`src/rtl/memcopy_engine.sv`:
```
// rtl/memcopy_engine.sv - ROM->RAM block-copy controller, one word per clock (optional checksum: MEMCOPY_CHECKSUM_EN)
module memcopy_engine #(
  parameter int DATA_W = 8,
  parameter int ADDR_W = 10,
  parameter int RD_LAT = 1
) (
  input  logic              clk,
  input  logic              reset,
  input  logic              start,
  input  logic [ADDR_W:0]   len,
  input  logic [ADDR_W-1:0] src_base,
  input  logic [ADDR_W-1:0] dst_base,
  output logic [ADDR_W-1:0] addr_in,
  input  logic [DATA_W-1:0] din,
  output logic [ADDR_W-1:0] addr_out,
  output logic [DATA_W-1:0] dout,
  output logic              we,
  output logic              busy,
  output logic              done
`ifdef MEMCOPY_CHECKSUM_EN
  ,
  output logic [15:0]       csum
`endif
);

  typedef enum logic [1:0] {
    S_IDLE  = 2'd0,
    S_RUN   = 2'd1,
    S_DRAIN = 2'd2,
    S_DONE  = 2'd3
  } state_t;

  state_t state, state_nxt;

  logic [ADDR_W:0]   len_q;
  logic [ADDR_W:0]   rd_cnt;
  logic [ADDR_W-1:0] wr_cnt;
  logic [ADDR_W-1:0] dst_q;
  logic [ADDR_W-1:0] addr_in_q;
  logic [ADDR_W-1:0] addr_out_q;
  logic [DATA_W-1:0] dout_q;
  logic [RD_LAT-1:0] vpipe;
  logic [RD_LAT-1:0] vpipe_nxt;
  logic [ADDR_W-1:0] wr_addr;
  logic              accept;
  logic              issue;
  logic              last_rd;
  logic              tail;

  // A start only counts when no copy is in flight
  assign accept  = start && ((state == S_IDLE) || (state == S_DONE));
  assign last_rd = (rd_cnt == (len_q - {{ADDR_W{1'b0}}, 1'b1}));
  assign tail    = vpipe[RD_LAT-1];
  assign wr_addr = dst_q + wr_cnt;

  // Valid pipe mirrors the ROM latency: a read issued now lands RD_LAT cycles later
  generate
    if (RD_LAT == 1) begin : g_pipe1
      assign vpipe_nxt = issue;
    end else begin : g_pipen
      assign vpipe_nxt = {vpipe[RD_LAT-2:0], issue};
    end
  endgenerate

  // State register
  always_ff @(posedge clk or negedge reset) begin
    if (!reset) state <= S_IDLE;
    else        state <= state_nxt;
  end

  // Next-state logic; len==0 goes straight to DONE without touching memory
  always_comb begin
    state_nxt = state;
    case (state)
      S_IDLE, S_DONE: begin
        if (accept) state_nxt = (len == '0) ? S_DONE : S_RUN;
      end
      S_RUN: begin
        if (last_rd) state_nxt = S_DRAIN;
      end
      S_DRAIN: begin
        if (vpipe_nxt == '0) state_nxt = S_DONE;
      end
      default: state_nxt = S_IDLE;
    endcase
  end

  // FSM outputs: reads are issued for every RUN cycle
  always_comb begin
    busy  = 1'b0;
    done  = 1'b0;
    issue = 1'b0;
    case (state)
      S_RUN:   begin busy = 1'b1; issue = 1'b1; end
      S_DRAIN: busy = 1'b1;
      S_DONE:  done = 1'b1;
      default: ;
    endcase
  end

  // Write port follows the pipe tail directly and holds its last value otherwise
  always_comb begin
    we       = tail;
    addr_out = tail ? wr_addr : addr_out_q;
    dout     = tail ? din     : dout_q;
  end

  assign addr_in = addr_in_q;

  // Read side: latch the job on accept, then step the ROM address once per RUN cycle
  always_ff @(posedge clk or negedge reset) begin
    if (!reset) begin
      len_q     <= '0;
      dst_q     <= '0;
      rd_cnt    <= '0;
      addr_in_q <= '0;
      vpipe     <= '0;
    end else begin
      vpipe <= vpipe_nxt;
      if (accept) begin
        len_q     <= len;
        dst_q     <= dst_base;
        rd_cnt    <= '0;
        addr_in_q <= src_base;
      end else if (issue) begin
        rd_cnt <= rd_cnt + 1'b1;
        // Address stays on the last word once the final read is out
        if (!last_rd) addr_in_q <= addr_in_q + 1'b1;
      end
    end
  end

  // Write side: remember the last written word/address and advance the write count
  always_ff @(posedge clk or negedge reset) begin
    if (!reset) begin
      wr_cnt     <= '0;
      addr_out_q <= '0;
      dout_q     <= '0;
    end else if (accept) begin
      wr_cnt <= '0;
    end else if (tail) begin
      wr_cnt     <= wr_cnt + 1'b1;
      addr_out_q <= wr_addr;
      dout_q     <= din;
    end
  end

`ifdef MEMCOPY_CHECKSUM_EN
  // Running 16-bit sum of every word written during the current job
  always_ff @(posedge clk or negedge reset) begin
    if (!reset)      csum <= '0;
    else if (accept) csum <= '0;
    else if (tail)   csum <= csum + 16'(din);
  end
`endif

endmodule

```
`config.mk`:
```
export PLATFORM = ihp-sg13g2
export DESIGN_NAME = memcopy_engine
export DESIGN_NICKNAME = d
export VERILOG_FILES = /design/src/rtl/memcopy_engine.sv
export SDC_FILE = /design/constraint.sdc
export NUM_CORES = 1
export LEC_CHECK = 0
export ABC_AREA = 0
export BUFFER_PORTS_ARGS = -buffer_cell sg13g2_buf_2
export CAP_MARGIN = 20
export CELL_PAD_IN_SITES_DETAIL_PLACEMENT = 0
export CELL_PAD_IN_SITES_GLOBAL_PLACEMENT = 1
export CORE_MARGIN = 17
export CORE_UTILIZATION = 46
export CTS_CLUSTER_SIZE = 6
export DETAILED_ROUTE_END_ITERATION = 8
export HOLD_SLACK_MARGIN = 0.12
export PLACE_DENSITY = 0.79
export SYNTH_ARGS = -nofsm -noshare
export SYNTH_HDL_FRONTEND = slang
export SYNTH_SLANG_ARGS = --single-unit
```
`constraint.sdc`:
```
create_clock -name clk -period 1.73 [get_ports clk]
set_input_delay 0.173 -clock clk [delete_from_list [all_inputs] [get_ports clk]]
set_output_delay 0.173 -clock clk [all_outputs]
set_load 0.01 [all_outputs]
```
# After elaboration in Yosys (flattened, before gate mapping)
# Index checks and enable logic that the tools add are counted.
[totals] output_inout_bits=31 register_bits=73 elab_cells=49
[op_classes] n_mux=17 add_sub_neg=5 eq_ne=8 reduce_logical=10
[ops] cell="10-bit 2-to-1 mux" count=6
[ops] cell="11-bit 2-to-1 mux" count=2
[ops] cell="10-bit by 1-bit adder with 10-bit output (second input constant)" count=2
[ops] cell="11-bit by 1-bit adder with 11-bit output (second input constant)" count=1
[ops] cell="11-bit equality test" count=1
[ops] cell="11-bit zero test" count=1
[ops] cell="11-bit by 1-bit subtractor with 11-bit output (second input constant)" count=1
[ops] cell="10-bit adder" count=1
[ops] cell="2-bit 2-to-1 mux" count=4
[ops] cell="8-bit 2-to-1 mux" count=1
[ops] cell="2-bit inequality test (second input constant)" count=4
[ops] cell="2-bit one-hot mux with 3 select lines" count=1
[ops] cell="2-bit equality test (second input constant)" count=2
[ops] cell="2-bit nonzero test" count=2
[ops] cell="2-bit OR reduction" count=2
[ops] cell="1-bit 2-to-1 mux" count=3
[ops] cell="3-bit AND reduction" count=1
[ops] cell="2-bit by 1-bit equality test with 1-bit output (second input constant)" count=1
[ops] cell="2-bit zero test" count=1
[ops] cell="2-bit AND reduction" count=1
[ops] cell="1-bit logical AND" count=1
[ops] cell="1-bit logical OR" count=1

# Logic depth before layout (Yosys ltp)
# Gate-level depths: netlist (run 1).
[depth] word_depth=5 mapped_depth=10 ltp_nobuf=9

# Worst setup path after synthesis (run 1)
# No wires, ideal clock.
[synth_path] kind="register to register" start="reg len_q[1]" end="reg addr_in_q[8], in the netlist addr_in[8]" n_path_buf=1 required_time_ps=1611 path_stages_with_launch=10 arrival_ps=1401 path_slack_ps=210 path_cell_list="dfrbpq_1 -> or4_2 -> or4_1 -> nor2_2 -> mux2_1 -> a22oi_1 -> nor3_2 -> buf_8 -> or4_1 -> nand3_1"
[synth_between] elab_chain_len=4
[synth_lines] element="from (decl)" line_no="35" text="logic [ADDR_W:0] len_q;"
[synth_lines] element="from (signal assigned)" line_no="121" text="len_q <= len;"
[synth_lines] element="11-bit by 1-bit subtractor with 11-bit output" line_no="52" text="assign last_rd = (rd_cnt == (len_q - {{ADDR_W{1'b0}}, 1'b1}));"
[synth_lines] element="11-bit equality test" line_no="52"
[synth_lines] element="2-bit inequality test (no line)"
[synth_lines] element="2-bit AND reduction (no line)"
[synth_lines] element="to (signal assigned)" line_no="124" text="addr_in_q <= src_base;"
[synth_lines] element="to (signal assigned)" line_no="128" text="if (!last_rd) addr_in_q <= addr_in_q + 1'b1;"
[synth_lines] element="to (decl)" line_no="39" text="logic [ADDR_W-1:0] addr_in_q;"
# Every way passes these cells.
# A chain may end at the register's enable or synchronous reset.

# Worst setup path after layout (run 1)
[layout_path] start="reg wr_cnt[0]" end="out addr_out[7]"
[layout_between] elab_chain_len=2
[layout_lines] element="from (decl)" line_no="37" text="logic [ADDR_W-1:0] wr_cnt;"
[layout_lines] element="from (signal assigned)" line_no="142" text="wr_cnt <= wr_cnt + 1'b1;"
[layout_lines] element="10-bit adder" line_no="54" text="assign wr_addr = dst_q + wr_cnt;"
[layout_lines] element="10-bit 2-to-1 mux"
[layout_lines] element="to (decl)" line_no="15" text="output logic [ADDR_W-1:0] addr_out,"
# Every way passes these cells.

==> results.json, run 1 <==
{
  "detailedPlacementHpwl_um": 11100,
  "critPathBufInv": 3,
  "cts_htree_levels": 4,
  "initial_core_util_pct": 48.0,
  "hold_viol_final": 0,
  "violations": "fanout limit, setup timing",
  "cp_cell_sequence": "a21o_1 > a221oi_1 > buf_2 > o21ai_1 > nand4_1 > buf_4 > nor3_2 > o21ai_1 > a21o_1 > nand3_1 > buf_2",
  "min_from": "din[5]",
  "arrival_ns": 1.74,
  "grt_setup_unrepaired": "yes",
  "avgViaCountPerCell": 5.88,
  "placedCellCount": 542,
  "route.final.wire_length_um": 14900,
  "clkTransAtPathRegs_ns": 0.03,
  "drt_pass1_iterations": 4,
  "global_route.overflow_total": 0,
  "num-nets-final": 662,
  "antenna_found_initial": 0,
  "vias": 3678,
  "floorplan.io_pins": 73,
  "crit_path_start_kind": "flip-flop",
  "crit_path_max_incr_delay_ns": 0.19,
  "synth.yosys.seq_area_share_pct": 46.3,
  "clock_power_share_pct": 14.7,
  "max-clock-path-buffers": 2,
  "tritoncts": "built",
  "final_design_area_no_fill_um2": 9690,
  "min_delay_path_depth": 3,
  "setup_viol": 7,
  "yosys_register_bits": 73,
  "timing.critical_path.fanout_max": 5,
  "instances_no_fill": 625,
  "detailedPlace.worstSlack_ns": 0.00741,
  "globalRouteTotalUtil_pct": 7.70,
  "static-leakage-power_nw": 472,
  "core-area_um2": 16100,
  "share_seq_of_total_power_pct": 46.4,
  "synth_cell_type_count": 36,
  "worst_r2r_path_depth": 17,
  "pin_count_of_the_biggest_net_entering_global_routing": 17,
  "numCtsBuffers": 17,
  "place_congestion": 0.524,
  "r2r_start": "wr_cnt[0]$_DFFE_PN0P_",
  "design.die.area_um2": 26800,
  "hold_class": "input pin to flip-flop",
  "timing.setup.critical_path_class": "flip-flop to output port",
  "ys.warnings.count": 1,
  "drt-initial-drc-count": 298,
  "reg2reg_to": "addr_out_q[9]$_DFFE_PN0N_",
  "grt_pass1_wl_um": 23800,
  "post_route_cells_drive_above_1_share_pct": 18.7,
  "setup.worst_path.end_class": "output port",
  "vdd_drop_max_mv": 23.3,
  "status": "finished with violations",
  "worst_pin_slew_ns": 0.337,
  "setup_slack_ns": -0.182,
  "p_sw_share_pct": 29.5,
  "antenna_violating_nets_post_route": 0,
  "drv_fanout": 1,
  "maxCapViolations": 0,
  "final.min_clock_period_ns": 1.91,
  "floorplan.die.height_um": 164,
  "achievable-frequency_mhz": 523,
  "worstSkewPairLatency_ns": 0.33,
  "reg2reg_setup_slack_ns": -0.10,
  "maximum_clock_skew_at_final_layout_ns": 0.00302,
  "min_period_over_period_pct": 111,
  "slew_violations": 0,
  "post_dp_cell_area_um2": 8450,
  "routedWlPerCell_um": 23.8,
  "cell_at_the_root_of_the_clock_tree": "buf_4",
  "tapCellCount": 0,
  "gate_power_share_pct": 39.0,
  "power.density_nw_per_um2": 828,
  "timing.critical_path.slowest_stage_cell": "dfrbpq_2",
  "cts.sink_count": 73,
  "synth_area_per_cell_um2": 17.1,
  "whs_endpoint": "dout_q[5]$_DFFE_PN0N_",
  "synth_ff_type": "dfrbpq_1",
  "switching_power_mw": 2.36,
  "numPortBuffers": 72,
  "syn_nets": 495,
  "antenna_cells_inserted": 0,
  "timing.critical_path.required_ns": 1.56,
  "number_of_global_route_vias_before_repair": 3834,
  "critPathTopFamily": "compound AO/OA/AOI/OAI gates",
  "fp-row-count": 33,
  "relSlewSlack_pct": 86.6,
  "area_growth_syn_to_layout_pct": 25.4,
  "power_report.internal_total_mw": 5.66,
  "drt_drc_violations_left": 0,
  "post_synth_inst_count": 453,
  "cell_area_after_technology_mapping_um2": 7730,
  "die_w_um": 164
}
[routing by layer]
| layer | wire, um | track usage [%] | share of wire [%] |
|---|---|---|---|
| Metal2 | 8240 | 19.5 | 55 |
| Metal3 | 6390 | 12.0 | 43 |
| Metal4 | 256 | 0.0512 | 1.7 |
| Metal5 | 14 | 0 | 0.094 |
[cell usage in the layout (no fill, tap or decap), types with 3 or more instances in the layout]
cell type       n
o21ai_1        29
or3_1           6
buf_8          17
nor3_1          9
or2_1           3
a21oi_1         6
inv_1          21
nor4_1          5
xnor2_1        29
nor2_1         40
and2_1         16
nor2_2          5
buf_1          64
or4_1           6
and3_1          3
nand2_1        40
dfrbpq_2        3
a22oi_1         6
buf_2          78
nand3_1        30
nor3_2          5
dfrbpq_1       70
mux2_1         52
a21o_1          7
nand4_1        10
xor2_1         13
dlygate4sd3_1  35
[cells in the mapped netlist (3+ instances only)]
master | n | area (um2)
dfrbpq_1 | 73 | 3580
mux2_1 | 52 | 943
nor2_1 | 43 | 312
nand2_1 | 40 | 290
nand3_1 | 30 | 272
o21ai_1 | 29 | 263
xnor2_1 | 29 | 421
buf_1 | 23 | 167
and2_1 | 16 | 145
inv_1 | 14 | 76.2
xor2_1 | 13 | 189
nor3_1 | 11 | 99.8
nand4_1 | 10 | 109
a21o_1 | 7 | 88.9
a21oi_1 | 7 | 63.5
a22oi_1 | 6 | 65.1
or3_1 | 6 | 76.2
or4_1 | 6 | 87.1
nor4_1 | 5 | 54.4
and3_1 | 3 | 38.1
buf_2 | 3 | 27.2
buf_4 | 3 | 43.5
nor3_2 | 3 | 49.0
or2_1 | 3 | 27.2
[power by group through the flow]
stage | clock network, mW | logic, mW | registers (mW)
2_1_floorplan | 0 | 2.16 | 3.58
3_3_place_gp | 0 | 2.80 | 3.72
3_5_place_dp | 0 | 2.87 | 3.74
4_1_cts | 1.20 | 3.08 | 3.72
5_1_grt | 1.28 | 3.47 | 3.79
6_report | 1.18 | 3.13 | 3.72
[per-stage QoR]
step / setup TNS, ns / util [%] / total power, mW / hold slack [ns]
floorplan: 0 / - / 5.74 / 0.263
global placement: 0 / 52.5 / 6.52 / 0.273
detailed placement: 0 / 52.5 / 6.62 / 0.278
CTS: -0.658 / 59.3 / 7.99 / 0.127
global route: -2.06 / 60.2 / 8.54 / 0.121
finish: -0.986 / 60.2 / 8.02 / 0.139
[layout make-up]
cell class,count,area (um2)
clock buffer,17,392
sequential,73,3580
inverter,15,83.5
multi-input combinational,334,3810
timing repair buffer,179,1780
clock inverter,7,38.1
fill,819,6420
[cell families after synthesis]
| group | count (synthesis) | share of synthesized area [%] |
|---|---|---|
| flops | 73 | 46.3 |
| simple gates | 188 | 22.1 |
| mux | 52 | 12.2 |
| compound gates | 52 | 6.78 |
| xor+xnor | 42 | 7.89 |
| buf+inv | 46 | 4.77 |
[registers in the layout (all words and copies together), names as in the netlist]
name	flops
wr_cnt	10
addr_out_q	10
dst_q	10
addr_in	10
rd_cnt	11
len_q	11
we	1
dout_q	8
state	2
[worst max path at each step]
stage | start | end | slack, ns | cells after the start
final | wr_cnt[0]$_DFFE_PN0P_ | addr_out[7] | -0.18 | 11
after global routing | wr_cnt[0]$_DFFE_PN0P_ | addr_out[7] | -0.34 | 11
after CTS | wr_cnt[0]$_DFFE_PN0P_ | addr_out[8] | -0.13 | 11
after detailed placement | dst_q[0]$_DFFE_PN0P_ | addr_out[8] | 0.007 | 10
after global placement | dst_q[0]$_DFFE_PN0P_ | addr_out[8] | 0.1 | 10
after floorplan | len_q[1]$_DFFE_PN0P_ | addr_in[8]$_DFFE_PN0P_ | 0.21 | 9
[what timing repair did]
action                                  4_1_cts  5_1_grt
cloned                                        0        0
pin swaps                                    14        8
resized for setup                             6        7
endpoints found under the setup margin        6       16
endpoints found under the hold margin        35        2
setup buffers                                16       13
hold buffers                                 33        2
[tightest hold or removal path, stage by stage]
cell and delay (ns):
buf_2 0.05, mux2_1 0.09, mux2_1 0.09
No activity file was read; power rests on OpenSTA's default activity.
==> run 2, diff against run 1 <==
- CORE_ASPECT_RATIO: unset -> 1.5
==> results.json, run 2 (same netlist as run 1, synthesis figures left out) <==
{
  "cell_at_the_root_of_the_clock_tree": "buf_8",
  "timing.critical_path.fanout_max": 5,
  "worst_pin_slew_ns": 0.366,
  "worstSkewPairLatency_ns": 0.30,
  "critPathBufInv": 3,
  "fp-row-count": 41,
  "vias": 3641,
  "pin_count_of_the_biggest_net_entering_global_routing": 17,
  "maximum_clock_skew_at_final_layout_ns": 0.00683,
  "floorplan.die.height_um": 193,
  "setup.worst_path.end_class": "output port",
  "static-leakage-power_nw": 470,
  "tapCellCount": 0,
  "max-clock-path-buffers": 2,
  "antenna_violating_nets_post_route": 0,
  "cts.sink_count": 73,
  "timing.critical_path.required_ns": 1.56,
  "power.density_nw_per_um2": 881,
  "initial_core_util_pct": 47.4,
  "num-nets-final": 656,
  "instances_no_fill": 619,
  "drt_drc_violations_left": 0,
  "hold_viol_final": 0,
  "critPathTopFamily": "compound AO/OA/AOI/OAI gates",
  "totalPowerFinal_mw": 8.80,
  "achievable-frequency_mhz": 540,
  "floorplan.io_pins": 73,
  "layout.filler_cells": 835,
  "routedWlPerCell_um": 24.2,
  "status": "finished with violations",
  "crit_path_max_incr_delay_ns": 0.19,
  "slew_violations": 0,
  "design.die.area_um2": 26900,
  "number_of_global_route_vias_before_repair": 3812,
  "timing.critical_path.slowest_stage_cell": "dfrbpq_2",
  "global_route.overflow_total": 0,
  "final_design_area_no_fill_um2": 9980,
  "area_growth_syn_to_layout_pct": 29.2,
  "relSlewSlack_pct": 85.4,
  "numPortBuffers": 72,
  "setup_viol": 6,
  "vdd_drop_max_mv": 8.67,
  "clkTransAtPathRegs_ns": 0.03,
  "cts_htree_levels": 4,
  "die_w_um": 140,
  "cp_cell_sequence": "a21o_1 > a221oi_1 > buf_2 > o21ai_1 > nand4_1 > buf_4 > nor3_2 > o21ai_1 > a21o_1 > nand3_1 > buf_2",
  "setup_slack_ns": -0.122,
  "most_common_cell_after_layout_fill_and_taps_aside": "buf_2",
  "tritoncts": "built",
  "globalRouteTotalUtil_pct": 8.07,
  "violations": "fanout limit, setup timing",
  "post_route_cells_drive_above_1_share_pct": 18.7,
  "grt_pass1_wl_um": 24300,
  "maxCapViolations": 0,
  "layout_top_registers": "len_q x11, rd_cnt x11",
  "final.min_clock_period_ns": 1.85,
  "numCtsBuffers": 17,
  "placedCellCount": 543,
  "min_period_over_period_pct": 107,
  "antenna_cells_inserted": 0,
  "layout.cells.most_common_list": "buf_2, dfrbpq_1, buf_1",
  "grt_setup_unrepaired": "yes",
  "place_congestion": 0.535,
  "detailedPlacementHpwl_um": 11200,
  "antenna_found_initial": 0,
  "post_dp_cell_area_um2": 8470,
  "drt-initial-drc-count": 178,
  "route.final.wire_length_um": 15000,
  "drv_fanout": 1,
  "crit_path_start_kind": "flip-flop",
  "timing.setup.critical_path_class": "flip-flop to output port",
  "hold_class": "input pin to flip-flop",
  "avgViaCountPerCell": 5.88,
  "core-area_um2": 16300,
  "reg2reg_setup_slack_ns": 0.12,
  "drt_pass1_iterations": 4,
  "arrival_ns": 1.68
}
[run 2: cell count changes in the layout (fill, tap and decap cells not counted), sizes merged]
cell         previous run  this run
buf                   161       158
dlygate4sd3            35        32
[run 2: layer usage]
metal / vias to the layer above / routed length, um / GRT usage [%]
Metal5: - / 0 / 0
Metal4: 0 / 339 / 0
Metal3: 51 / 6020 / 11.7
Metal2: 1637 / 8640 / 21.9
Metal1: 1953 / - / -
[run 2: worst paths after layout]
check                                     startpoint                   endpoint  cells after the start
max                             dst_q[0]$_DFFE_PN0P_                addr_out[7]                     11
min                                            start       state[0]$_DFFE_PN0P_                      4
max reg2reg                     len_q[0]$_DFFE_PN0P_     addr_in[6]$_DFFE_PN0P_                      9
min reg2reg                addr_out_q[8]$_DFFE_PN0N_  addr_out_q[8]$_DFFE_PN0N_                      2
max in group asynchronous                      reset       dst_q[5]$_DFFE_PN0P_                      4
min in group asynchronous                      reset      rd_cnt[0]$_DFFE_PN0P_                      2
[run 2: area by class of cell]
type                       count  area (um2)  share of cell area, %
clock inverter                 7        38.1                  0.382
inverter                      15        83.5                  0.836
clock buffer                  17         749                   7.50
sequential                    73        3580                   35.9
multi-input combinational    334        3810                   38.1
timing repair buffer         173        1730                   17.3
[run 2: power breakdown]
group | internal (mW) | switching (mW) | total, mW
Combinational | 1.64 | 1.47 | 3.11
Clock | 1.39 | 0.575 | 1.97
Sequential | 3.30 | 0.418 | 3.72
Total | 6.33 | 2.46 | 8.80
[run 2: worst reg2reg max path, stage by stage (launching register included)]
cell      delay (ns)
dfrbpq_1        0.18
or4_2           0.26
or4_1           0.21
xnor2_1         0.11
or4_1           0.21
nor3_2          0.12
buf_8           0.11
buf_2           0.12
or3_1           0.11
nand3_1         0.07
[run 2: metrics by stage]
step | hold WS, ns | setup TNS [ns] | util (%) | setup slack [ns]
final | 0.144 | -0.387 | 61.3 | -0.122
after global routing | 0.151 | -1.22 | 61.3 | -0.244
after CTS | 0.128 | -0.456 | 61.0 | -0.110
after detailed placement | 0.278 | 0 | 52.0 | 0.0463
after global placement | 0.271 | 0 | 52.0 | 0.0978
after floorplan | 0.263 | 0 | - | 0.210
[run 2: what timing repair did]
action	in CTS	in global routing
resized for setup	7	3
hold endpoints to repair	33	0
cloned	0	0
setup buffers	18	4
hold buffers	32	0
setup endpoints to repair	6	23
pin swaps	17	12
==> run 3, diff against run 2 <==
- PLACE_DENSITY: 0.79 -> 0.83
==> results.json, run 3 (same netlist as run 1, synthesis figures left out) <==
{
  "globalRouteTotalUtil_pct": 7.81,
  "final.min_clock_period_ns": 1.87,
  "relSlewSlack_pct": 86.8,
  "place_congestion": 0.499,
  "clkTransAtPathRegs_ns": 0.03,
  "vdd_drop_max_mv": 10.1,
  "numCtsBuffers": 17,
  "number_of_global_route_vias_before_repair": 3654,
  "area_growth_syn_to_layout_pct": 28.4,
  "post-route-util_pct": 60.9,
  "layout.filler_cells": 833,
  "drt_drc_violations_left": 0,
  "metal3RoutedLength_um": 5870,
  "pin_count_of_the_biggest_net_entering_global_routing": 17,
  "drt_pass1_iterations": 4,
  "timing.critical_path.slowest_stage_cell": "dfrbpq_2",
  "arrival_ns": 1.70,
  "maximum_clock_skew_at_final_layout_ns": 0.00682,
  "tapCellCount": 0,
  "dr_wl_metal4_um": 350,
  "drv_fanout": 1,
  "routedWlPerCell_um": 24.2,
  "status": "finished with violations",
  "static-leakage-power_nw": 474,
  "cts.sink_count": 73,
  "numPortBuffers": 72,
  "achievable-frequency_mhz": 535,
  "hold_viol_final": 0,
  "ff_latch_area_um2": 3580,
  "post_route_cells_drive_above_1_share_pct": 19.2,
  "floorplan.io_pins": 73,
  "design.die.area_um2": 26900,
  "grt_pass1_wl_um": 23400,
  "timing.critical_path.required_ns": 1.56,
  "totalPowerFinal_mw": 8.78,
  "antenna_violating_nets_post_route": 0,
  "power.density_nw_per_um2": 885,
  "layout_top_registers": "len_q x11, rd_cnt x11",
  "hold_class": "input pin to flip-flop",
  "most_common_cell_after_layout_fill_and_taps_aside": "buf_2",
  "grt_setup_unrepaired": "yes",
  "multi_input_area_um2": 3810,
  "worstSkewPairLatency_ns": 0.30,
  "cell_at_the_root_of_the_clock_tree": "buf_8",
  "antenna_cells_inserted": 0,
  "die_w_um": 140,
  "avgViaCountPerCell": 5.82,
  "detailedPlace.worstSlack_ns": 0.0558,
  "worst_pin_slew_ns": 0.332,
  "route.final.wire_length_um": 14900,
  "crit_path_start_kind": "flip-flop",
  "timing.critical_path.fanout_max": 5,
  "floorplan.die.height_um": 193,
  "route.layer.metal2.wl_um": 8640,
  "fp-row-count": 41,
  "crit_path_max_incr_delay_ns": 0.19,
  "core-area_um2": 16300,
  "setup_slack_ns": -0.139,
  "cp_cell_sequence": "a21o_1 > a221oi_1 > buf_2 > o21ai_1 > nand4_1 > buf_4 > nor3_2 > o21ai_1 > a21o_1 > nand3_1 > buf_2",
  "slew_violations": 0,
  "detailedPlacementHpwl_um": 11100,
  "tns_ns": -0.575,
  "tritoncts": "built",
  "post_dp_cell_area_um2": 8420,
  "cts_htree_levels": 4,
  "vias": 3568,
  "layout.cells.most_common_list": "buf_2, dfrbpq_1, buf_1",
  "min_period_over_period_pct": 108,
  "timing.setup.critical_path_class": "flip-flop to output port",
  "drt-initial-drc-count": 187,
  "maxCapViolations": 0,
  "violations": "fanout limit, setup timing",
  "setup.worst_path.end_class": "output port",
  "initial_core_util_pct": 47.4,
  "max-clock-path-buffers": 2,
  "num-nets-final": 650,
  "final_design_area_no_fill_um2": 9920,
  "setup_viol": 6,
  "antenna_found_initial": 0,
  "global_route.overflow_total": 0
}
## run 3: changes by cell type in the layout (fill, tap and decap cells not counted)
cell	change
a21oi_1	-1
buf_1	-7
buf_2	+3
buf_8	-2
a21oi_2	+1
## run 3: layout make-up
| type | instances | area share (%) |
|---|---|---|
| clock buffer | 17 | 7.55 |
| sequential | 73 | 36.1 |
| inverter | 15 | 0.841 |
| clock inverter | 7 | 0.384 |
| multi-input combinational | 334 | 38.4 |
| timing repair buffer | 167 | 16.7 |
## run 3: what timing repair did
item / in CTS / in global routing
hold buffers: 32 / 0
endpoints found under the setup margin: 6 / 16
pin swaps: 17 / 5
resized for setup: 6 / 6
endpoints found under the hold margin: 36 / 0
setup buffers: 14 / 7
## run 3: worst paths after layout
kind                                           start  cells after the start  slack, ns                   endpoint
setup reg to reg                len_q[1]$_DFFE_PN0P_                      9       0.11     addr_in[5]$_DFFE_PN0P_
setup / recovery               wr_cnt[0]$_DFFE_PN0P_                     11      -0.14                addr_out[7]
hold / removal                                 start                      4       0.15       state[0]$_DFFE_PN0P_
max in group asynchronous                      reset                      4       0.66       len_q[8]$_DFFE_PN0P_
min in group asynchronous                      reset                      2       0.49      rd_cnt[1]$_DFFE_PN0P_
hold reg to reg            addr_out_q[8]$_DFFE_PN0N_                      2       0.28  addr_out_q[8]$_DFFE_PN0N_
## run 3: metrics by stage
step,hold slack [ns],instances
floorplan,0.263,453
global placement,0.272,538
detailed placement,0.279,538
CTS,0.126,607
global route,0.137,613
finish,0.147,613
## run 3: layer usage
metal / vias to the layer above / global-route usage (%) / part of all wire [%]
Metal1: 1929 / - / -
Metal5: - / 0 / 0
Metal2: 1570 / 21.7 / 58
Metal4: 0 / 0 / 2.4
Metal3: 69 / 10.9 / 40
## run 3: critical path: cells and delay by family, from the launching register on
family,cells,cell delay [ns]
AOI/OAI and AO/OA,5,0.55
buffers and inverters,3,0.34
and+or+nand+nor,3,0.33
DFF,1,0.19
## run 3: power breakdown
| group | switching, mW | internal [mW] |
|---|---|---|
| logic | 1.45 | 1.62 |
| registers | 0.429 | 3.30 |
| clock network | 0.580 | 1.39 |
| total | 2.46 | 6.31 |
